This design was run with modified .lib files in place of the original ASAP7 PDK's. Gate delays, capacitances and power were changed (see the excerpt below), so these are not the results of the original ASAP7. The PDK's .lef, .gds and wire RC files are unchanged.

$ cat src/rtl/gray_conv_pkg.sv
// gray_conv_pkg: mode codes and FSM encodings shared by the
// Gray/binary conversion arbiter and its round-robin picker.
package gray_conv_pkg;

  localparam logic MODE_B2G = 1'b0;
  localparam logic MODE_G2B = 1'b1;

  typedef enum logic [1:0] {
    ST_IDLE = 2'd0,
    ST_BUSY = 2'd1,
    ST_HOLD = 2'd2
  } state_t;

endpackage

$ cat src/rtl/gray_conv_arbiter_rr.sv
// rr_arbiter: combinational round-robin picker; the first
// set request at or after ptr (with wrap) wins.
module rr_arbiter #(
  parameter int NREQ = 4,
  parameter int IDW  = 2
) (
  input  logic [NREQ-1:0] req,
  input  logic [IDW-1:0]  ptr,
  output logic [NREQ-1:0] gnt,
  output logic [IDW-1:0]  idx,
  output logic            any_req
);

  int             pos;
  logic [IDW-1:0] cand;
  logic           found;

  // scan from ptr upward, wrapping, and keep the first hit
  always_comb begin
    gnt   = '0;
    idx   = '0;
    found = 1'b0;
    pos   = 0;
    cand  = '0;
    for (int off = 0; off < NREQ; off++) begin
      pos  = (int'(ptr) + off) % NREQ;
      cand = IDW'(pos);
      if (!found && req[cand]) begin
        found     = 1'b1;
        gnt[cand] = 1'b1;
        idx       = cand;
      end
    end
    any_req = found;
  end

endmodule

$ cat src/rtl/gray_conv_arbiter.sv
// gray_conv_arbiter: one shared bin2gray/gray2bin engine behind a
// round-robin arbiter. Macro GRAY_CONV_PARALLEL_G2B_EN: one-cycle gray2bin.
import gray_conv_pkg::*;

module gray_conv_arbiter #(
  parameter int WIDTH = 4,
  parameter int NREQ  = 4,
  parameter int IDW   = 2
) (
  input  logic                  clk,
  input  logic                  rst_n,
  input  logic [NREQ-1:0]       req_valid,
  input  logic [NREQ-1:0]       req_mode,
  input  logic [NREQ*WIDTH-1:0] req_data,
  output logic [NREQ-1:0]       req_ready,
  output logic                  rsp_valid,
  output logic [WIDTH-1:0]      rsp_data,
  output logic [IDW-1:0]        rsp_id,
  input  logic                  rsp_ready,
  output logic                  busy
);

  state_t state;
  state_t state_nx;

  logic [NREQ-1:0]  gnt;
  logic [IDW-1:0]   idx;
  logic             any_req;
  logic [IDW-1:0]   rr_ptr;
  logic [WIDTH-1:0] win_data;
  logic             win_mode;
  logic [WIDTH-1:0] b2g_w;
  logic             accept;

  rr_arbiter #(
    .NREQ (NREQ),
    .IDW  (IDW)
  ) u_rr (
    .req     (req_valid),
    .ptr     (rr_ptr),
    .gnt     (gnt),
    .idx     (idx),
    .any_req (any_req)
  );

  assign win_data  = req_data[idx*WIDTH +: WIDTH];
  assign win_mode  = req_mode[idx];
  assign b2g_w     = win_data ^ (win_data >> 1);
  assign accept    = (state == ST_IDLE) && any_req;
  assign req_ready = (state == ST_IDLE) ? gnt : '0;
  assign rsp_valid = (state == ST_HOLD);
  assign busy      = (state != ST_IDLE);

`ifdef GRAY_CONV_PARALLEL_G2B_EN
  function automatic logic [WIDTH-1:0] g2b(input logic [WIDTH-1:0] g);
    logic [WIDTH-1:0] b;
    b[WIDTH-1] = g[WIDTH-1];
    for (int i = WIDTH-2; i >= 0; i--) begin
      b[i] = b[i+1] ^ g[i];
    end
    return b;
  endfunction
`else
  localparam int CW = $clog2(WIDTH);

  logic [WIDTH-1:0] acc;
  logic [WIDTH-1:0] acc_nx;
  logic [WIDTH-1:0] gword;
  logic [CW-1:0]    cnt;
  logic [CW-1:0]    cnt_up;
  logic             last_bit;

  assign cnt_up   = cnt + 1'b1;
  assign last_bit = (state == ST_BUSY) && (cnt == '0);

  // resolve one more binary bit below the ones already known
  always_comb begin
    acc_nx      = acc;
    acc_nx[cnt] = acc[cnt_up] ^ gword[cnt];
  end

  // serial gray2bin working registers
  always_ff @(posedge clk or negedge rst_n) begin
    if (!rst_n) begin
      acc   <= '0;
      gword <= '0;
      cnt   <= '0;
    end else if (accept) begin
      acc   <= {win_data[WIDTH-1], {(WIDTH-1){1'b0}}};
      gword <= win_data;
      cnt   <= CW'(WIDTH-2);
    end else if (state == ST_BUSY) begin
      acc   <= acc_nx;
      cnt   <= cnt - 1'b1;
    end
  end
`endif

  // state register
  always_ff @(posedge clk or negedge rst_n) begin
    if (!rst_n) state <= ST_IDLE;
    else        state <= state_nx;
  end

  // next-state decode
  always_comb begin
    state_nx = state;
    unique case (state)
      ST_IDLE: begin
        if (any_req) begin
`ifdef GRAY_CONV_PARALLEL_G2B_EN
          state_nx = ST_HOLD;
`else
          state_nx = (win_mode == MODE_G2B) ? ST_BUSY : ST_HOLD;
`endif
        end
      end
      ST_BUSY: begin
`ifdef GRAY_CONV_PARALLEL_G2B_EN
        state_nx = ST_HOLD;
`else
        if (cnt == '0) state_nx = ST_HOLD;
`endif
      end
      ST_HOLD: begin
        if (rsp_ready) state_nx = ST_IDLE;
      end
      default: state_nx = ST_IDLE;
    endcase
  end

  // round-robin pointer moves just past each winner
  always_ff @(posedge clk or negedge rst_n) begin
    if (!rst_n) begin
      rr_ptr <= '0;
    end else if (accept) begin
      rr_ptr <= (idx == IDW'(NREQ-1)) ? '0 : idx + 1'b1;
    end
  end

  // response register: loaded at accept or when serial resolve ends
  always_ff @(posedge clk or negedge rst_n) begin
    if (!rst_n) begin
      rsp_data <= '0;
      rsp_id   <= '0;
    end else if (accept) begin
      rsp_id <= idx;
      if (win_mode == MODE_B2G) begin
        rsp_data <= b2g_w;
      end
`ifdef GRAY_CONV_PARALLEL_G2B_EN
      else begin
        rsp_data <= g2b(win_data);
      end
`endif
    end
`ifndef GRAY_CONV_PARALLEL_G2B_EN
    else if (last_bit) begin
      rsp_data <= acc_nx;
    end
`endif
  end

endmodule

$ cat config.mk
export PLATFORM = asap7
export DESIGN_NAME = gray_conv_arbiter
export DESIGN_NICKNAME = d
export VERILOG_FILES = /design/src/rtl/gray_conv_pkg.sv /design/src/rtl/gray_conv_arbiter_rr.sv /design/src/rtl/gray_conv_arbiter.sv
export SDC_FILE = /design/constraint.sdc
export NUM_CORES = 1
export LEC_CHECK = 0
export ABC_AREA = 1
export BC_NLDM_LIB_FILES = /design/modified/asap7sc7p5t_AO_RVT_FF_nldm_211120.lib /design/modified/asap7sc7p5t_INVBUF_RVT_FF_nldm_220122.lib /design/modified/asap7sc7p5t_OA_RVT_FF_nldm_211120.lib /design/modified/asap7sc7p5t_SIMPLE_RVT_FF_nldm_211120.lib /design/modified/asap7sc7p5t_SEQ_RVT_FF_nldm_220123.lib
export BUFFER_PORTS_ARGS = -buffer_cell BUFx2_ASAP7_75t_R
export CAP_MARGIN = 20
export CORE_UTILIZATION = 55
export CORNER = BC
export CTS_CLUSTER_DIAMETER = 20
export DETAILED_ROUTE_END_ITERATION = 16
export PLACE_DENSITY = 0.8
export SETUP_SLACK_MARGIN = 2.0
export SLEW_MARGIN = 20
export SYNTH_ARGS = -nofsm -noshare
export SYNTH_HDL_FRONTEND = slang
export SYNTH_SLANG_ARGS = --single-unit
export TNS_END_PERCENT = 5
$ cat constraint.sdc
# times in ps, capacitances in fF
create_clock -name clk -period 420 [get_ports clk]
set_input_delay 84 -clock clk [delete_from_list [all_inputs] [get_ports clk]]
set_output_delay 84 -clock clk [all_outputs]
set_load 2 [all_outputs]
$ cat asap7_excerpts/config.mk
# From asap7/config.mk (excerpt)
# A value set with ?= is a default, which the design's own settings replace.
export DONT_USE_CELLS          = *x1p*_ASAP7* *xp*_ASAP7*
export DONT_USE_CELLS          += SDF* ICG*
export IO_PLACER_H             ?= M4
export IO_PLACER_V             ?= M5
export MIN_ROUTING_LAYER       ?= M2
export MIN_CLK_ROUTING_LAYER   ?= M4
export MAX_ROUTING_LAYER       ?= M7
$ cat asap7_excerpts/tech.lef
# From asap7/lef/asap7_tech_1x_201209.lef (excerpt)
LAYER M1
  TYPE ROUTING ;
  DIRECTION VERTICAL ;
  PITCH 0.036 ;
  WIDTH 0.018 ;
END M1
LAYER M2
  TYPE ROUTING ;
  DIRECTION HORIZONTAL ;
  WIDTH 0.018 ;
  PITCH 0.045 0.036 ;
END M2
LAYER M3
  TYPE ROUTING ;
  DIRECTION VERTICAL ;
  PITCH 0.036 ;
  WIDTH 0.018 ;
END M3
LAYER M4
  TYPE ROUTING ;
  DIRECTION HORIZONTAL ;
  PITCH 0.048 ;
  WIDTH 0.024 ;
END M4
LAYER M5
  TYPE ROUTING ;
  DIRECTION VERTICAL ;
  PITCH 0.048 ;
  WIDTH 0.024 ;
END M5
LAYER M6
  TYPE ROUTING ;
  DIRECTION HORIZONTAL ;
  PITCH 0.064 ;
  WIDTH 0.032 ;
END M6
LAYER M7
  TYPE ROUTING ;
  DIRECTION VERTICAL ;
  PITCH 0.064 ;
  WIDTH 0.032 ;
  TYPE ROUTING ;
  DIRECTION VERTICAL ;
END M7
# From asap7/lef/asap7sc7p5t_28_R_1x_220121a.lef (excerpt)
SITE asap7sc7p5t
  CLASS CORE ;
  SIZE 0.054 BY 0.270 ;
END asap7sc7p5t
$ cat asap7_excerpts/setRC.tcl
# From asap7/setRC.tcl (excerpt)
# Resistance in kohm and capacitance in fF, per um of wire. Final timing uses extracted values instead.
set_layer_rc -layer M2 -resistance 4.62311E-02 -capacitance 1.84542E-01
set_layer_rc -layer M3 -resistance 3.63251E-02 -capacitance 1.53955E-01
set_layer_rc -layer M4 -resistance 2.03083E-02 -capacitance 1.89434E-01
set_layer_rc -layer M5 -resistance 1.93005E-02 -capacitance 1.71593E-01
set_layer_rc -layer M6 -resistance 1.18619E-02 -capacitance 1.76146E-01
set_layer_rc -layer M7 -resistance 1.25311E-02 -capacitance 1.47030E-01
set_wire_rc -signal -resistance 3.23151E-02 -capacitance 1.73323E-01
set_wire_rc -clock -resistance 5.13971E-02 -capacitance 1.44549E-01
$ cat asap7_excerpts/modified/cells.lib
/* Modified .lib (not the original ASAP7 values) */
/* Excerpt of the modified library that the flow read. It holds, for a selection of cell families,
   the type with the most instances after synthesis of run 1. It also covers part of the worst setup
   path after layout of run 1. Some of that path's arcs have their delay table, with only the index
   points near the path's slews and loads. Where several tables fit an arc's edges, the slowest sets
   its delay; tables that set no delay on this path are left out. The other tables are samples, cut
   to their first index points. All files have the units and conditions of the first. Other cells,
   attributes and tables are omitted. */
/* /design/modified/asap7sc7p5t_AO_RVT_FF_nldm_211120.lib (modified) */
library (asap7sc7p5t_AO_RVT_FF_nldm_211120) {
  delay_model : table_lookup;
  capacitive_load_unit (1,ff);
  leakage_power_unit : "1pW";
  time_unit : "1ps";
  voltage_unit : "1V";
  nom_voltage : 0.77;
  lu_table_template (delay_template_7x7_x1) {
    variable_1 : input_net_transition;
    variable_2 : total_output_net_capacitance;
  }
  power_lut_template (power_template_7x7_x1) {
    variable_1 : input_transition_time;
    variable_2 : total_output_net_capacitance;
  }
  cell (AOI21x1_ASAP7_75t_R) {
    area : 0.11664;
    leakage_power () {
      value : 46.0518;
    }
    pin (Y) {
      direction : output;
      function : "(!A1 * !B) + (!A2 * !B)";
      max_capacitance : 23.04;
      timing () {
        related_pin : "B";
        timing_sense : negative_unate;
        timing_type : combinational;
        when : "(A1 * !A2)";
        cell_rise (delay_template_7x7_x1) {
          index_1 ("5, 10, 20, 40");
          index_2 ("2.88, 5.76, 11.52");
          values ( \
            "15.2133, 23.6547, 40.4748", \
            "16.9037, 25.3865, 42.2004", \
            "20.5641, 29.085, 45.7978", \
            "26.5607, 36.4192, 53.2867" \
          );
        }
      }
      internal_power () {
        related_pin : "B";
        when : "(!A1 * !A2)";
        rise_power (power_template_7x7_x1) {
          index_1 ("5, 10");
          index_2 ("0.36, 0.72");
          values ( \
            "0.42224, 0.428457", \
            "0.415134, 0.418583" \
          );
        }
      }
    }
    pin (A1) {
      direction : input;
      capacitance : 1.1654;
      rise_capacitance : 1.14988;
      fall_capacitance : 1.1654;
    }
    pin (A2) {
      direction : input;
      capacitance : 1.02438;
      rise_capacitance : 1.02351;
      fall_capacitance : 1.02438;
    }
    pin (B) {
      direction : input;
      capacitance : 1.16712;
      rise_capacitance : 1.16712;
      fall_capacitance : 1.16478;
    }
  }
}
/* /design/modified/asap7sc7p5t_INVBUF_RVT_FF_nldm_220122.lib (modified) */
library (asap7sc7p5t_INVBUF_RVT_FF_nldm_211120) {
  lu_table_template (delay_template_7x7_x1) {
    variable_1 : input_net_transition;
    variable_2 : total_output_net_capacitance;
  }
  cell (BUFx3_ASAP7_75t_R) {
    area : 0.08748;
    pin (Y) {
      direction : output;
      function : "A";
      max_capacitance : 92.16;
      timing () {
        related_pin : "A";
        timing_sense : positive_unate;
        timing_type : combinational;
        cell_rise (delay_template_7x7_x1) {
          index_1 ("20, 40, 80");
          index_2 ("11.52, 23.04, 46.08");
          values ( \
            "28.4809, 39.8999, 62.5497", \
            "32.6528, 44.0212, 66.683", \
            "38.0127, 49.4494, 72.1165" \
          );
        }
      }
    }
    pin (A) {
      direction : input;
      capacitance : 0.707383;
      rise_capacitance : 0.707233;
      fall_capacitance : 0.707383;
    }
  }
  cell (BUFx6f_ASAP7_75t_R) {
    area : 0.1458;
    leakage_power () {
      value : 221.791;
    }
    pin (Y) {
      direction : output;
      function : "A";
      max_capacitance : 184.32;
    }
    pin (A) {
      direction : input;
      capacitance : 1.35982;
      rise_capacitance : 1.35982;
      fall_capacitance : 1.35621;
    }
  }
  cell (INVx1_ASAP7_75t_R) {
    area : 0.04374;
    leakage_power () {
      value : 28.0499;
    }
    pin (Y) {
      direction : output;
      function : "!A";
      max_capacitance : 46.08;
      timing () {
        related_pin : "A";
        timing_sense : negative_unate;
        timing_type : combinational;
        cell_rise (delay_template_7x7_x1) {
          index_1 ("5, 10, 20");
          index_2 ("0.72, 1.44, 2.88");
          values ( \
            "7.00136, 9.66353, 14.8765", \
            "8.99378, 11.9305, 17.12", \
            "11.8134, 15.7143, 21.861" \
          );
        }
      }
    }
    pin (A) {
      direction : input;
      capacitance : 0.738413;
      rise_capacitance : 0.738372;
      fall_capacitance : 0.738413;
    }
  }
}
/* /design/modified/asap7sc7p5t_OA_RVT_FF_nldm_211120.lib (modified) */
library (asap7sc7p5t_OA_RVT_FF_nldm_211120) {
  lu_table_template (delay_template_7x7_x1) {
    variable_1 : input_net_transition;
    variable_2 : total_output_net_capacitance;
  }
  power_lut_template (power_template_7x7_x1) {
    variable_1 : input_transition_time;
    variable_2 : total_output_net_capacitance;
  }
  cell (OAI21x1_ASAP7_75t_R) {
    area : 0.11664;
    leakage_power () {
      value : 57.692;
    }
    pin (Y) {
      direction : output;
      function : "(!A1 * !A2) + (!B)";
      max_capacitance : 46.08;
      timing () {
        related_pin : "A2";
        timing_sense : negative_unate;
        timing_type : combinational;
        cell_fall (delay_template_7x7_x1) {
          index_1 ("20, 40");
          index_2 ("1.44, 2.88");
          values ( \
            "8.63107, 11.3612", \
            "10.5212, 13.7519" \
          );
        }
      }
      internal_power () {
        related_pin : "B";
        when : "(!A1 * A2)";
        rise_power (power_template_7x7_x1) {
          index_1 ("5, 10");
          index_2 ("0.72, 1.44, 2.88");
          values ( \
            "0.515581, 0.52555, 0.539416", \
            "0.503637, 0.509652, 0.522363" \
          );
        }
      }
    }
    pin (A1) {
      direction : input;
      capacitance : 1.68533;
      rise_capacitance : 1.68533;
      fall_capacitance : 1.66589;
    }
    pin (A2) {
      direction : input;
      capacitance : 1.46733;
      rise_capacitance : 1.46555;
      fall_capacitance : 1.46733;
    }
    pin (B) {
      direction : input;
      capacitance : 1.87529;
      rise_capacitance : 1.87445;
      fall_capacitance : 1.87529;
    }
  }
}
/* /design/modified/asap7sc7p5t_SIMPLE_RVT_FF_nldm_211120.lib (modified) */
library (asap7sc7p5t_SIMPLE_RVT_FF_nldm_250407) {
  lu_table_template (delay_template_7x7) {
    variable_1 : input_net_transition;
    variable_2 : total_output_net_capacitance;
  }
  cell (AND2x2_ASAP7_75t_R) {
    area : 0.08748;
    cell_leakage_power : 85.9061;
    leakage_power () {
      value : 85.9061;
    }
    pin (Y) {
      direction : output;
      function : "(A * B)";
      max_capacitance : 92.16;
    }
    pin (A) {
      direction : input;
      capacitance : 0.51463;
      rise_capacitance : 0.51463;
      fall_capacitance : 0.504355;
    }
    pin (B) {
      direction : input;
      capacitance : 0.52508;
      rise_capacitance : 0.524286;
      fall_capacitance : 0.52508;
    }
  }
  cell (AND3x1_ASAP7_75t_R) {
    area : 0.08748;
    pin (Y) {
      direction : output;
      function : "(A * B * C)";
      max_capacitance : 46.08;
      timing () {
        related_pin : "A";
        timing_sense : positive_unate;
        timing_type : combinational;
        cell_rise (delay_template_7x7) {
          index_1 ("80, 160, 320");
          index_2 ("0.72, 1.44");
          values ( \
            "23.5992, 25.8322", \
            "29.2848, 31.6557", \
            "37.251, 39.9206" \
          );
        }
      }
    }
    pin (A) {
      direction : input;
      capacitance : 0.594523;
      rise_capacitance : 0.593704;
      fall_capacitance : 0.594523;
    }
    pin (B) {
      direction : input;
      capacitance : 0.557327;
      rise_capacitance : 0.557327;
      fall_capacitance : 0.547161;
    }
    pin (C) {
      direction : input;
      capacitance : 0.587329;
      rise_capacitance : 0.587329;
      fall_capacitance : 0.576465;
    }
  }
  cell (NAND2x1_ASAP7_75t_R) {
    area : 0.08748;
    cell_leakage_power : 83.9762;
    leakage_power () {
      value : 83.9762;
    }
    pin (Y) {
      direction : output;
      function : "(!A) + (!B)";
      max_capacitance : 46.08;
    }
    pin (A) {
      direction : input;
      capacitance : 0.981872;
      rise_capacitance : 0.981872;
      fall_capacitance : 0.951232;
    }
    pin (B) {
      direction : input;
      capacitance : 0.9833;
      rise_capacitance : 0.981835;
      fall_capacitance : 0.9833;
    }
  }
  cell (NAND2x2_ASAP7_75t_R) {
    area : 0.1458;
    pin (Y) {
      direction : output;
      function : "(!A) + (!B)";
      max_capacitance : 92.16;
      timing () {
        related_pin : "B";
        timing_sense : negative_unate;
        timing_type : combinational;
        cell_fall (delay_template_7x7) {
          index_1 ("10, 20, 40");
          index_2 ("2.88, 5.76, 11.52");
          values ( \
            "9.74342, 13.3562, 20.3632", \
            "12.0283, 16.6411, 24.0122", \
            "14.7923, 20.9203, 30.414" \
          );
        }
      }
    }
    pin (A) {
      direction : input;
      capacitance : 1.91017;
      rise_capacitance : 1.91017;
      fall_capacitance : 1.85293;
    }
    pin (B) {
      direction : input;
      capacitance : 2.0218;
      rise_capacitance : 2.01833;
      fall_capacitance : 2.0218;
    }
  }
  cell (NOR2x1_ASAP7_75t_R) {
    area : 0.08748;
    cell_leakage_power : 44.9554;
    leakage_power () {
      value : 44.9554;
    }
    pin (Y) {
      direction : output;
      function : "(!A * !B)";
      max_capacitance : 46.08;
      timing () {
        related_pin : "A";
        timing_sense : negative_unate;
        timing_type : combinational;
        cell_rise (delay_template_7x7) {
          index_1 ("5, 10");
          index_2 ("0.72, 1.44");
          values ( \
            "10.0221, 12.8124", \
            "11.8222, 14.7016" \
          );
        }
      }
    }
    pin (A) {
      direction : input;
      capacitance : 1.04586;
      rise_capacitance : 1.01064;
      fall_capacitance : 1.04586;
    }
    pin (B) {
      direction : input;
      capacitance : 1.06002;
      rise_capacitance : 1.06002;
      fall_capacitance : 1.05814;
    }
  }
  cell (OR4x1_ASAP7_75t_R) {
    area : 0.10206;
    cell_leakage_power : 73.7533;
    leakage_power () {
      value : 73.7533;
    }
    pin (Y) {
      direction : output;
      function : "(A) + (B) + (C) + (D)";
      max_capacitance : 46.08;
      timing () {
        related_pin : "A";
        timing_sense : positive_unate;
        timing_type : combinational;
        cell_rise (delay_template_7x7) {
          index_1 ("5, 10, 20");
          index_2 ("0.72, 1.44");
          values ( \
            "9.56564, 11.5407", \
            "10.9324, 12.9098", \
            "12.8164, 14.8333" \
          );
        }
      }
    }
    pin (A) {
      direction : input;
      capacitance : 0.65693;
      rise_capacitance : 0.65693;
      fall_capacitance : 0.65538;
    }
    pin (B) {
      direction : input;
      capacitance : 0.613645;
      rise_capacitance : 0.602144;
      fall_capacitance : 0.613645;
    }
    pin (C) {
      direction : input;
      capacitance : 0.612334;
      rise_capacitance : 0.599666;
      fall_capacitance : 0.612334;
    }
    pin (D) {
      direction : input;
      capacitance : 0.630443;
      rise_capacitance : 0.61667;
      fall_capacitance : 0.630443;
    }
  }
  cell (TIEHIx1_ASAP7_75t_R) {
    area : 0.04374;
    cell_leakage_power : 0.968628;
    leakage_power () {
      value : 0.968628;
    }
    pin (H) {
      direction : output;
      function : "1";
    }
  }
  cell (XNOR2x2_ASAP7_75t_R) {
    area : 0.16038;
    cell_leakage_power : 89.5317;
    leakage_power () {
      value : 89.5317;
    }
    pin (Y) {
      direction : output;
      function : "(A * B) + (!A * !B)";
      max_capacitance : 92.16;
      timing () {
        related_pin : "B";
        timing_sense : negative_unate;
        timing_type : combinational;
        when : "!A";
        cell_fall (delay_template_7x7) {
          index_1 ("20, 40");
          index_2 ("5.76, 11.52, 23.04");
          values ( \
            "37.283, 45.2742, 60.0883", \
            "40.0721, 48.0564, 62.8789" \
          );
        }
      }
    }
    pin (A) {
      direction : input;
      capacitance : 1.12553;
      rise_capacitance : 1.11886;
      fall_capacitance : 1.12553;
    }
    pin (B) {
      direction : input;
      capacitance : 1.05491;
      rise_capacitance : 1.05491;
      fall_capacitance : 0.954946;
    }
  }
}
/* /design/modified/asap7sc7p5t_SEQ_RVT_FF_nldm_220123.lib (modified) */
library (asap7sc7p5t_SEQ_RVT_FF_nldm_220123) {
  lu_table_template (delay_template_7x7) {
    variable_1 : input_net_transition;
    variable_2 : total_output_net_capacitance;
  }
  power_lut_template (passive_power_template_7x1) {
    variable_1 : input_transition_time;
  }
  cell (DFFASRHQNx1_ASAP7_75t_R) {
    area : 0.37908;
    leakage_power () {
      value : 179.231;
    }
    pin (QN) {
      direction : output;
      function : "IQN";
      max_capacitance : 46.08;
      timing () {
        related_pin : "CLK";
        timing_sense : non_unate;
        timing_type : rising_edge;
        cell_rise (delay_template_7x7) {
          index_1 ("20, 40");
          index_2 ("1.44, 2.88, 5.76");
          values ( \
            "45.1563, 51.0465, 60.8223", \
            "49.1223, 55.0141, 64.7892" \
          );
        }
      }
    }
    pin (CLK) {
      direction : input;
      capacitance : 0.49812;
      rise_capacitance : 0.49812;
      fall_capacitance : 0.497928;
      internal_power () {
        when : "(!D * !RESETN * !SETN * !QN)";
        rise_power (passive_power_template_7x1) {
          index_1 ("5, 10");
          values ( \
            "0.48837, 0.481304" \
          );
        }
      }
    }
    pin (D) {
      direction : input;
      capacitance : 0.617195;
      rise_capacitance : 0.617195;
      fall_capacitance : 0.614306;
    }
    pin (RESETN) {
      direction : input;
      capacitance : 0.79488;
      rise_capacitance : 0.79488;
      fall_capacitance : 0.7923;
    }
    pin (SETN) {
      direction : input;
      capacitance : 1.15282;
      rise_capacitance : 1.15049;
      fall_capacitance : 1.15282;
    }
    ff (IQN,IQNN) {
      clear : "!SETN";
      clocked_on : "CLK";
      next_state : "!D";
      preset : "!RESETN";
    }
  }
}
(results with the modified .lib)
[The excerpt's cells in the synthesized netlist of run 1]
Cells by type
  INVx1: count 35, total area 1.531 sq um
  OAI21x1: count 29, total area 3.383 sq um
  AND2x2: count 28, total area 2.449 sq um
  AND3x1: count 27, total area 2.362 sq um
  AOI21x1: count 25, total area 2.916 sq um
  DFFASRHQNx1: count 20, total area 7.582 sq um
  NAND2x1: count 10, total area 0.875 sq um
  NOR2x1: count 9, total area 0.787 sq um
  BUFx6f: count 4, total area 0.583 sq um
  NAND2x2: count 4, total area 0.583 sq um
  XNOR2x2: count 2, total area 0.321 sq um
  BUFx3: count 2, total area 0.175 sq um
  OR4x1: count 1, total area 0.102 sq um
  TIEHIx1: count 1, total area 0.044 sq um
  other types (16): count 37, total area 3.966 sq um
  total: count 234, total area 27.658 sq um

[Cell delays on the worst setup path of the routed design of run 1]
Loads are pin plus wire capacitance. Wire resistance can move a delay away from a plain table lookup.
Launch
  kind: flip-flop to output port
  launch clock arrival: 38.5 ps
Arc by arc
  DFFASRHQNx1: pins CLK -> QN, edges rise -> rise, input wire delay 0.0 ps, input transition 28.2 ps, output load 3.33 fF, cell delay 54.0 ps
  BUFx3: pins A -> Y, edges rise -> rise, input wire delay 0.4 ps, input transition 31.0 ps, output load 11.54 fF, cell delay 29.8 ps
  XNOR2x2: pins B -> Y, edges rise -> fall, input wire delay 1.3 ps, input transition 31.3 ps, output load 6.88 fF, cell delay 40.2 ps
  OAI21x1: pins B -> Y, edges fall -> rise, input wire delay 0.3 ps, input transition 25.7 ps, output load 2.75 fF, cell delay 10.9 ps
  NAND2x2: pins B -> Y, edges rise -> fall, input wire delay 0.3 ps, input transition 22.8 ps, output load 5.04 fF, cell delay 15.8 ps
  NAND2x2: pins A -> Y, edges fall -> rise, input wire delay 0.6 ps, input transition 22.0 ps, output load 4.03 fF, cell delay 19.9 ps
  OAI21x1: pins A2 -> Y, edges rise -> fall, input wire delay 0.3 ps, input transition 23.6 ps, output load 1.91 fF, cell delay 9.9 ps
  AOI21x1: pins B -> Y, edges fall -> rise, input wire delay 0.1 ps, input transition 12.8 ps, output load 9.76 fF, cell delay 37.4 ps
  AND3x1: pins A -> Y, edges rise -> rise, input wire delay 0.8 ps, input transition 80.6 ps, output load 0.73 fF, cell delay 23.7 ps
  BUFx2: pins A -> Y, edges rise -> rise, input wire delay 0.1 ps, input transition 8.7 ps, output load 2.18 fF, cell delay 16.8 ps
End of the path
  arrival: 301.1 ps
  data required time: 336.0 ps
  slack: 34.9 ps

(results with the modified .lib)
==> results.md, run 1 <==
STA:
- Setup violations remaining at the end of the flow were counted as 0.
- Between clock sinks in the finished design, the worst skew comes to 3.60 ps.
- The number of max-slew violations in the final report was 0.
- The transition time at the pin with the least slew margin is 93.1 ps.
- Static timing analysis puts the maximum clock frequency at 2.60 GHz.
- The headroom to the max-slew limit is 0.709.
- Setup repair after global routing left no endpoint under its margin.
- The shortest period the worst path allows is 385 ps.
- The post-route clock period utilization is 0.917.
- The final count of hold timing violations is 0.
- Summed over all failing endpoints, the final setup total negative slack is 0 ps.

Clocking:
- The level count of the clock H-tree is 1.
- The clock root buffer is BUFx2_ASAP7_75t_R.
- Post-CTS repair changed the size of 0 cells.
- The cts-stage hold buffer count is 0.
- The clock insertion delay at the later pin of the skew report is 39 ps.
- The longest clock path from root to sink contains 2 buffers.
- The total clock sinks is 20.
- Clock-pin slew was measured on the worst setup and hold paths at 28 ps.
- The total clock buffers created by CTS is 3.
- Buffers added to address setup during post-CTS repair amount to 0.
- TritonCTS built the clock tree.

Global route:
- The global-route usage over all layers is 0.0790.
- Entering global routing, the biggest net connects 21 pins.
- The first global-routing pass estimated 840 um of wire.
- The number of global-route vias before repair is 1979.
- The global-route congestion overflow total is 0.

Place:
- Once detailed placement completed, the half-perimeter wirelength came to 407 um.
- The count of buffers added on input and output ports is 38.
- The placer's final routability congestion estimate is 0.528.

Synthesis:
- A synthesized cell averages 0.118 um2.
- The share of the Yosys chip area taken by registers is 0.274.
- Summed over all instances, the cell type with the most area after synthesis is DFFASRHQNx1_ASAP7_75t_R.
- After synthesis, the largest family of logic cells by area is compound AO/OA/AOI/OAI gates.
- The post-synthesis share of cell area spent on and, or, nand and nor gates is 0.284.
- After synthesis the cells add up to 27.7 um2.
- The fraction of the mapped netlist area in compound gates is 0.322.
- The share of synthesized area in the top cell type comes to 0.274.
- Synthesis produced 234 cells.
- Of the total synthesized cell area, the portion taken by full adders, half adders and majority gates is 0.
- Synthesis instantiated 30 different standard cells from the library.
- The count of warnings emitted by yosys is 1.
- After synthesis the netlist holds a flip-flop and latch count of 20.
- After synthesis, the cell types taking the most area are DFFASRHQNx1_ASAP7_75t_R (27%), OAI21x1_ASAP7_75t_R (12%), AOI21x1_ASAP7_75t_R (11%), AND2x2_ASAP7_75t_R (8.9%), AND3x1_ASAP7_75t_R (8.5%).
- Of the total synthesized cell area, the portion taken by XOR and XNOR cells is 0.0237.

Critical path:
- In this run the register-to-register setup slack is 90 ps.
- Walking the worst path, the cells encountered are BUFx3 > XNOR2x2 > OAI21x1 > NAND2x2 > NAND2x2 > OAI21x1 > AOI21x1 > AND3x1 > BUFx2.
- By startpoint and endpoint, the worst setup path is classified as flop to output pin.
- At the worst endpoint, the arrival time is 301 ps.
- On the worst path, the slowest cell contributes a delay of 54 ps.
- The kind of start point of the critical path is a flop.
- The endpoint of the most critical register-to-register path is rsp_data[3].
- The critical path ends at req_ready[1].
- Of all nets on the critical path, the largest fanout is 11.
- STA classifies the critical path endpoint as an output pin.
- The largest individual stage delay along the critical path comes from the cell DFFASRHQNx1_ASAP7_75t_R.
- The most critical setup path has its startpoint at rr_ptr[0].
- The worst path required time is 336 ps.
- Measured in cells, the most critical reg-to-reg path has a length of 10.
- The launch instance of the worst register-to-register path is rr_ptr[0].

Die:
- The floorplan step set the die height to 9.09 um.
- The count of standard-cell rows is 25.
- The starting utilization of the core area is 0.584.
- The full die area is 82.6 um2.
- The die is 9.09 um wide.
- The top-level port count is 39.
- The area inside the core boundary is 47.4 um2.

Final layout:
- The relative area change from synthesis to final layout is 17.4%.
- The library cell used most frequently in the layout, excluding fill and tap cells, is BUFx2_ASAP7_75t_R.
- The library cells used most frequently in the layout, excluding fill and tap cells, are BUFx2_ASAP7_75t_R (41), INVx1_ASAP7_75t_R (35), OAI21x1_ASAP7_75t_R (29).
- The layout net count is 318.
- For this run, the share of the core covered by cells in the final layout is 0.685.
- The proportion of layout cells with a drive suffix above 1 is 0.324.
- The count of antenna diodes in the layout is 0.

Drt:
- The final routed wirelength across all metal layers is 487 um.
- The detailed router finished its first iteration with 49 violations.
- The final antenna-violating net count is 0.
- The DRC violation count after routing is 0.
- The count of TritonRoute iterations in the first routing pass is 2.
- After detailed routing, the average wire length per cell comes to 1.43 um.
- After detailed routing, the M3 layer carries 232 um of wire.
- The via total after detailed routing is 2114.
- For this block, wires on M2 add up to 182 um.
- The detailed-routed wire length on M4 is 55 um.
- Using the TritonRoute via totals, the vias-per-cell ratio works out to 6.22.

Job:
- The tool flagged a number of max-cap violations equal to 0.

Min path:
- The path class of the tightest hold or removal check is flop to flop.

Outcome:
- The run finished with clean final reports.
==> cells in the mapped netlist <==
cell and number:
NAND2x2_ASAP7_75t_R 4, BUFx2_ASAP7_75t_R 2, OA21x2_ASAP7_75t_R 6, AOI21x1_ASAP7_75t_R 25, BUFx3_ASAP7_75t_R 2, OAI22x1_ASAP7_75t_R 1, AO22x1_ASAP7_75t_R 1, INVx2_ASAP7_75t_R 2
XNOR2x2_ASAP7_75t_R 2, XOR2x1_ASAP7_75t_R 1, INVx1_ASAP7_75t_R 35, AO21x1_ASAP7_75t_R 13, NOR2x1_ASAP7_75t_R 9, NAND2x1_ASAP7_75t_R 10, OA211x2_ASAP7_75t_R 1, AND2x4_ASAP7_75t_R 3
OR2x2_ASAP7_75t_R 1, AOI221x1_ASAP7_75t_R 1, TIEHIx1_ASAP7_75t_R 1, OR4x1_ASAP7_75t_R 1, BUFx6f_ASAP7_75t_R 4, AND2x2_ASAP7_75t_R 28, AO32x1_ASAP7_75t_R 1, OAI21x1_ASAP7_75t_R 29
AND3x1_ASAP7_75t_R 27, NAND3x1_ASAP7_75t_R 1, INVx3_ASAP7_75t_R 1, AOI22x1_ASAP7_75t_R 1, XOR2x2_ASAP7_75t_R 1, DFFASRHQNx1_ASAP7_75t_R 20
==> how the worst min path moves through the flow <==
stage | start | endpoint | slack [ps] | depth (start not counted)
detailed placement | rsp_id[0] | rsp_id[0] | 42 | 1
floorplan | gword[0] | gword[0] | 40 | 1
global placement | rsp_id[0] | rsp_id[0] | 41 | 1
global route | gword[2] | gword[2] | 44 | 1
CTS | gword[1] | gword[1] | 42 | 1
finish | gword[2] | gword[2] | 43 | 1
==> state kept, by name, summed over array words and instances, names as in the netlist <==
signal and count:
acc 4, gword 4, rsp_data 4, cnt 2, rr_ptr 2, rsp_id 2
state 2
==> cells by family (layout without fill, tap and decap cells) <==
logic type                after synthesis  after routing
xor gates and xnor gates                4              4
DFF                                    20             20
and+or+nand+nor                        84             84
AOI/OAI and AO/OA                      79             79
buffers and inverters                  46             83
other                                   1             20
==> per-stage QoR <==
| step | hold slack [ps] | instances | worst slack (ps) | instance area (um2) |
|---|---|---|---|---|
| after floorplan | 39.5 | 253 | 112 | 28.5 |
| after global placement | 41.5 | 336 | 71.6 | 32.1 |
| after detailed placement | 41.8 | 336 | 70.2 | 32.1 |
| after CTS | 42.1 | 340 | 35.8 | 32.5 |
| after global routing | 43.6 | 340 | 25.4 | 32.5 |
| final | 42.5 | 340 | 34.9 | 32.5 |
==> layer usage <==
metal / share of wire / vias to the layer above / track usage
M7: 0 / - / 0
M6: 0 / 0 / 0
M1: - / 861 / -
M5: 0.033 / 0 / 0.0281
M4: 0.11 / 17 / 0.0259
M3: 0.48 / 130 / 0.150
M2: 0.37 / 1106 / 0.181
==> critical path, delay by kind of cell, from the launching register on <==
family / cells / cell delay (ps)
flip-flops: 1 / 54
buffers and inverters: 2 / 47
XOR/XNOR: 1 / 40
AO/OA/AOI/OAI: 3 / 58
AND/OR/NAND/NOR: 3 / 59
==> area by class of cell <==
| class | count | area (um2) |
|---|---|---|
| Multi-Input combinational cell | 167 | 17.4 |
| Tie cell | 20 | 0.875 |
| Inverter | 38 | 1.72 |
| Tap cell | 50 | 1.46 |
| Fill cell | 274 | 14.9 |
| Timing Repair Buffer | 41 | 3.03 |
| Clock buffer | 4 | 0.394 |
| Sequential cell | 20 | 7.58 |
Power of run 1 is left out: the tool's default activity adds up to more than one toggle a clock period on the data nets, which glitch-free logic cannot reach.
==> inputs of run 2 (changes only) <==
Settings changed: CORE_UTILIZATION 55 to 51, CTS_CLUSTER_SIZE set to 40, PLACE_DENSITY 0.8 to 0.78, SETUP_SLACK_MARGIN 2.0 to 40.0.
Clock period 420 ps to 310 ps, I/O delays scaled along.
(results with the modified .lib)
==> run 2 against run 1 <==
The flow now finishes with violations (setup timing). Highest routed layer unchanged. Sequential share of layout area is 1.7 points lower. Via count rose by 4.6%. Critical path depth increased by 1. Worst hold slack worse by 14 ps. Global-route usage is essentially flat. Final cell count rose by 5.9%.
==> results.md, run 2 (synthesis gave the netlist of run 1 again) <==
Drt:
- Wire segments on M4 add up to 52 um in the final route.
- The final antenna-violating net count is 0.
- The M2 routed wirelength after detailed routing is 206 um.
- After detailed routing, no signal wire sits above M5.
- The total M3 wirelength after detailed routing is 252 um.
- In the routed layout, each cell is associated on average with a via count of 6.14.
- For this run, the detailed router's first-pass iteration total came to 2.
- After detailed routing, the average wire length per cell comes to 1.48 um.
- In the routed design, unresolved DRC markers number 0.
- For this block, the routed nets add up to 532 um of wire.
- The via total after detailed routing is 2212.
- For this block, the initial DRC count from the detailed router was 41.

Die:
- The die is 9.36 um wide.
- The top-level port count is 39.
- The die height is 9.36 um.
- For this configuration, the core starts out at a cell density of 0.540.
- The area inside the core boundary is 51.2 um2.
- Row generation in the floorplan step produced 26 rows.
- The die covers 87.7 um2.

Critical path:
- The kind of start point of the critical path is a flop.
- The internal reg-to-reg setup slack is -0.7 ps.
- The kind of end point of the critical path is an output pin.
- The cell type of the slowest stage on the worst timing path is DFFASRHQNx1_ASAP7_75t_R.
- The endpoint identified for the worst register-to-register timing path is acc[3].
- The number of cell instances on the worst register-to-register path is 15.
- The worst setup path is of the flop to output pin kind.
- The critical path goes through BUFx6f > XNOR2x2 > BUFx6f > OA21x2 > OAI21x1 > OAI21x1 > OAI21x1 > INVx2 > AND3x1 > BUFx3.
- Of all nets on the critical path, the largest fanout is 5.
- The critical path startpoint is rr_ptr[0].
- The signal arrival time at the worst endpoint is 268 ps.
- The startpoint identified for the worst register-to-register timing path is rr_ptr[0].
- The worst path required time is 248 ps.
- The library cell appearing most often on the critical path is OAI21x1_ASAP7_75t_R.
- For this run, the slowest stage of the critical path takes 62 ps.

STA:
- For the pin with the worst max-slew slack, the measured transition is 74.7 ps.
- Counting I/O delays and the setup requirement, the final critical path takes 330 ps.
- The clock arrives with 3.04 ps of skew.
- Setup repair after global routing could not meet its margin everywhere.
- The number of max-slew violations in the final report is 0.
- The headroom to the max-slew limit is 0.767.
- The final count of hold timing violations is 0.
- The number of endpoints failing setup at the final stage is 6.
- The worst-case setup margin in the final layout is -19.8 ps.
- Setup total negative slack on the finished layout was measured at -74.5 ps.
- For this run, the top clock speed supported by timing is 3.03 GHz.
- The worst slack on hold paths is 28.6 ps.
- The post-route clock period utilization is 1.06.

Job:
- The number of violations of the max-capacitance limit is 0.

Global route:
- The number of global-route vias before repair was 2108.
- The global-route usage over all layers is 0.0791.
- Entering global routing, the biggest net connects 21 pins.
- The global-route congestion overflow total is 0.
- The wire length of the first global-routing pass is 922 um.

Min path:
- The worst min-delay path category is primary input to asynchronous set/reset pin.

Place:
- The worst slack at placement is 6.25 ps.
- The post-detailed-placement half-perimeter wirelength is 431 um.
- The congestion estimate from routability-driven global placement came to 0.516.
- The total of buffers placed on input and output ports is 38.

Final layout:
- The count of antenna diodes in the layout is 0.
- The area growth from synthesis to layout is 26.9%.
- The layout net count is 336.
- Of the cells placed in the final design, the portion with a size suffix greater than 1 is 0.393.
- The largest registers in the layout are acc x4, gword x4, rsp_data x4.
- The most common library cell in the layout ignoring fill and taps is BUFx2_ASAP7_75t_R.
- In the layout the commonest cells are BUFx2_ASAP7_75t_R (39), INVx1_ASAP7_75t_R (34), OAI21x1_ASAP7_75t_R (29).

Clocking:
- The maximum root-to-sink buffer count is 2.
- The clock root buffer is BUFx2_ASAP7_75t_R.
- The tree built by TritonCTS fans out to 20 sinks.
- The clock slew at the register clock pins of the worst setup and hold paths is 27 ps.
- The level count of the clock H-tree is 1.
- The number of clock buffers added by TritonCTS is 3.
- The clock reaches the later pin of the worst-skew pair after 38 ps.
- TritonCTS built the clock tree.

Outcome:
- The final reports fail on setup timing.
- The run finished, with violations left.
run 2: how the worst max path moves through the flow:
stage	endpoint	depth (start not counted)
global placement	acc[3]	12
finish	req_ready[3]	10
floorplan	req_ready[1]	9
detailed placement	acc[3]	12
global route	req_ready[3]	10
CTS	req_ready[3]	10
run 2: cell type report:
type                            instances  area, um2
Multi-Input combinational cell        167       18.0
Fill cell                             281       16.1
Sequential cell                        20       7.58
Timing Repair Buffer                   58       4.90
Inverter                               38       1.79
Tap cell                               52       1.52
Tie cell                               20      0.875
Clock buffer                            4      0.394
Timing Repair inverter                  1     0.0437
run 2: what timing repair did:
action                     4_1_cts  5_1_grt
hold buffers                     0        0
gates cloned                     2        0
gates resized for setup         23        2
pin swaps                       21        3
setup endpoints to repair       23       21
setup buffers                   10        1
run 2: worst max-delay path, delay by kind of cell (launching register included):
family / cells / cell delay [ps]
compound gates: 4 / 49
xor+xnor: 1 / 30
buf+inv: 4 / 70
flops: 1 / 62
simple gates: 1 / 16
run 2: per-layer routing:
| metal | vias to the layer above | GRT usage |
|---|---|---|
| M1 | 898 | - |
| M2 | 1177 | 0.179 |
| M3 | 118 | 0.154 |
| M4 | 19 | 0.0234 |
| M5 | 0 | 0.0294 |
| M6 | 0 | 0 |
| M7 | - | 0 |
run 2: per-stage QoR:
stage,instances,area [um2],utilization
after floorplan,253,28.6,-
after global placement,343,32.7,0.638
after detailed placement,343,32.7,0.638
after CTS,359,34.9,0.683
after global routing,360,35.1,0.686
final,360,35.1,0.686
Power of run 2 is left out for the same reason.
==> inputs of run 3 (changes only) <==
Settings changed: CORE_UTILIZATION 51 to 45, PLACE_DENSITY 0.78 to 0.7.
(results with the modified .lib)
==> run 3 against run 2 <==
The flow still finishes with violations (setup timing). Sequential share of layout area is 0.23 points lower. Fmax rose by 1.5%. Flip-flop and latch count did not move. Largest cell class unchanged. Count of clock-buffer cells in the layout unchanged.
==> results.md, run 3 (synthesis gave the netlist of run 1 again) <==
Global route:
- The number of global-route vias before repair is 2104.
- The global-route usage over all layers is 0.0722.
- For this run the aggregate overflow at the end of global routing stands at 0.
- The first global-routing pass estimated 932 um of wire.
- Entering global routing, the biggest net connects 21 pins.

Drt:
- In this run, the number of DRC markers left after iteration 0 of detailed routing was 14.
- For this block, wires on M2 add up to 218 um.
- Detailed routing placed a total of 49 um of wire on M4.
- In the detailed route, the total length drawn on M3 is 266 um.
- Dividing the detail-routed via count by the number of cells gives 6.08.
- After detailed routing, the average wire length per cell comes to 1.51 um.
- The DRC violation count after routing is 0.
- The count of TritonRoute iterations in the first routing pass is 3.
- Detailed routing inserted a total of 2221 vias.
- Summed over all layers, the routed wires come to 551 um.
- In this run the remaining antenna-violating nets after routing total 0.

STA:
- In the finished design, the share of the clock period the worst path needs comes to 1.05.
- The headroom to the max-slew limit is 0.781.
- Setup violations remaining at the end of the flow were counted as 15.
- The shortest period the worst path allows is 325 ps.
- The final count of hold timing violations is 0.
- The clock skew is 2.83 ps.
- The transition time at the pin with the least slew margin is 69.9 ps.
- The number of max-slew violations in the final report is 0.
- In the post-route analysis, the smallest setup slack over all paths is -15.0 ps.
- The maximum achievable frequency is 3.08 GHz.
- After routing, the total negative slack on setup checks comes to -93.8 ps.
- Setup repair after global routing could not meet its margin everywhere.

Final layout:
- The multi-input gate area in the final layout is 17.9 um2.
- After routing the design area is 35.5 um2.
- The net count of the finished layout is 337.
- The area taken by flip-flops and latches is 7.58 um2.
- Measured on the finished design, the core utilization comes to 0.603.
- Fill cells in the final layout number 341.
- The largest registers in the layout are acc x4, gword x4, rsp_data x4.
- The library cell used most frequently in the layout, excluding fill and tap cells, is BUFx2_ASAP7_75t_R.
- Of the cells placed in the final design, the portion with a size suffix greater than 1 is 0.388.
- The library cells used most frequently in the layout, excluding fill and tap cells, are BUFx2_ASAP7_75t_R (37), INVx1_ASAP7_75t_R (34), OAI21x1_ASAP7_75t_R (29).
- Compared with the post-synthesis result, the final layout area differs by 28.3%.
- The count of antenna diodes in the layout is 0.

Critical path:
- The worst setup path is of the flop to output pin kind.
- In this run the critical register-to-register path is launched from rr_ptr[0].
- The kind of end point of the critical path is an output pin.
- Along the worst path, the maximum fanout reaches 8.
- In this run the critical register-to-register path is captured at rsp_data[3].
- The signal arrival time at the worst endpoint is 263 ps.
- The kind of start point of the critical path is a flop.
- STA puts the critical path data required time at 248 ps.
- The number of cell instances on the worst register-to-register path is 15.
- The setup check on the worst reg-to-reg path leaves a slack of -8 ps.

Clocking:
- The total clock buffers created by CTS is 3.
- Counting every sink on the clock net gives 20.
- The level count of the clock H-tree is 1.
- Clock-pin slew was measured on the worst setup and hold paths at 27 ps.
- The root buffer cell chosen for the clock tree is BUFx2_ASAP7_75t_R.
- TritonCTS built the clock tree.
- The clock reaches the later pin of the worst-skew pair after 38 ps.
- Counting along the longest clock path gives a buffer depth of 2.
- The cts-stage hold buffer count is 0.

Place:
- The total cell area at the placement stage is 32.9 um2.
- The wire-length estimate of the detail-placed layout is 449 um.
- Routability-driven placement finished with a final weighted congestion of 0.548.
- Input and output buffers added on the ports amount to 38.

Die:
- The top-level port count is 39.
- The die is 9.84 um wide.
- The region available for standard cell placement spans 58.8 um2.
- The count of standard-cell rows is 28.
- The full die area is 96.8 um2.
- Measured along the y axis, the die boundary spans 9.84 um.
- The initial utilization of the core area, before any placement, comes to 0.470.

Job:
- Across the run, the number of max-cap violations was 0.

Min path:
- The worst hold path belongs to the class primary input to asynchronous set/reset pin.

Outcome:
- The checks that failed: setup timing.
- The run finished, with violations left.
==> run 3: cell count changes in the layout (fill, tap and decap cells not counted), sizes merged <==
cell,before,now
BUF,62,63
==> run 3: how the worst max path moves through the flow <==
stage / startpoint / slack [ps] / end
after global routing: rr_ptr[0] / -25 / req_ready[0]
after floorplan: rr_ptr[0] / 29 / req_ready[1]
after detailed placement: rr_ptr[0] / -5 / gword[1]
after global placement: rr_ptr[0] / -0.9 / gword[1]
after CTS: rr_ptr[0] / -15 / req_ready[0]
final: rr_ptr[0] / -15 / req_ready[0]
==> run 3: layer usage <==
| metal | track usage | part of all wire |
|---|---|---|
| M2 | 0.171 | 0.40 |
| M3 | 0.138 | 0.48 |
| M4 | 0.0200 | 0.089 |
| M5 | 0.0234 | 0.031 |
| M6 | 0 | 0 |
| M7 | 0 | 0 |
==> run 3: area by class of cell <==
| cell class | count | area share |
|---|---|---|
| clock buffers | 4 | 0.0111 |
| inverters | 38 | 0.0510 |
| multi-input cells | 167 | 0.506 |
| flip-flops and latches | 20 | 0.214 |
| well taps | 56 | 0.0460 |
| tie cells | 20 | 0.0247 |
| repair buffers | 59 | 0.146 |
| repair inverters | 1 | 0.00123 |
==> run 3: worst max-delay path: stages (launching register included) <==
cell and delay [ps]:
DFFASRHQNx1_ASAP7_75t_R 58, BUFx6f_ASAP7_75t_R 25, XNOR2x2_ASAP7_75t_R 30, OAI21x1_ASAP7_75t_R 13, NAND2x2_ASAP7_75t_R 19, AND3x4_ASAP7_75t_R 20, AND3x1_ASAP7_75t_R 14, AO21x1_ASAP7_75t_R 14
OA21x2_ASAP7_75t_R 15, BUFx6f_ASAP7_75t_R 13
==> run 3: what timing repair did <==
action,in CTS,in global routing
setup buffers,10,2
gates cloned,1,0
setup endpoints to repair,23,24
endpoints found under the hold margin,0,0
pin swaps,16,12
gates resized for setup,23,0
==> run 3: per-stage QoR <==
stage,setup slack [ps],cells,hold WS (ps)
finish,-15.0,365,29.1
detailed placement,-4.61,348,41.8
CTS,-14.7,363,30.6
global placement,-0.857,348,41.2
global route,-24.5,365,29.0
floorplan,29.1,253,39.5
Power of run 3 is left out for the same reason.
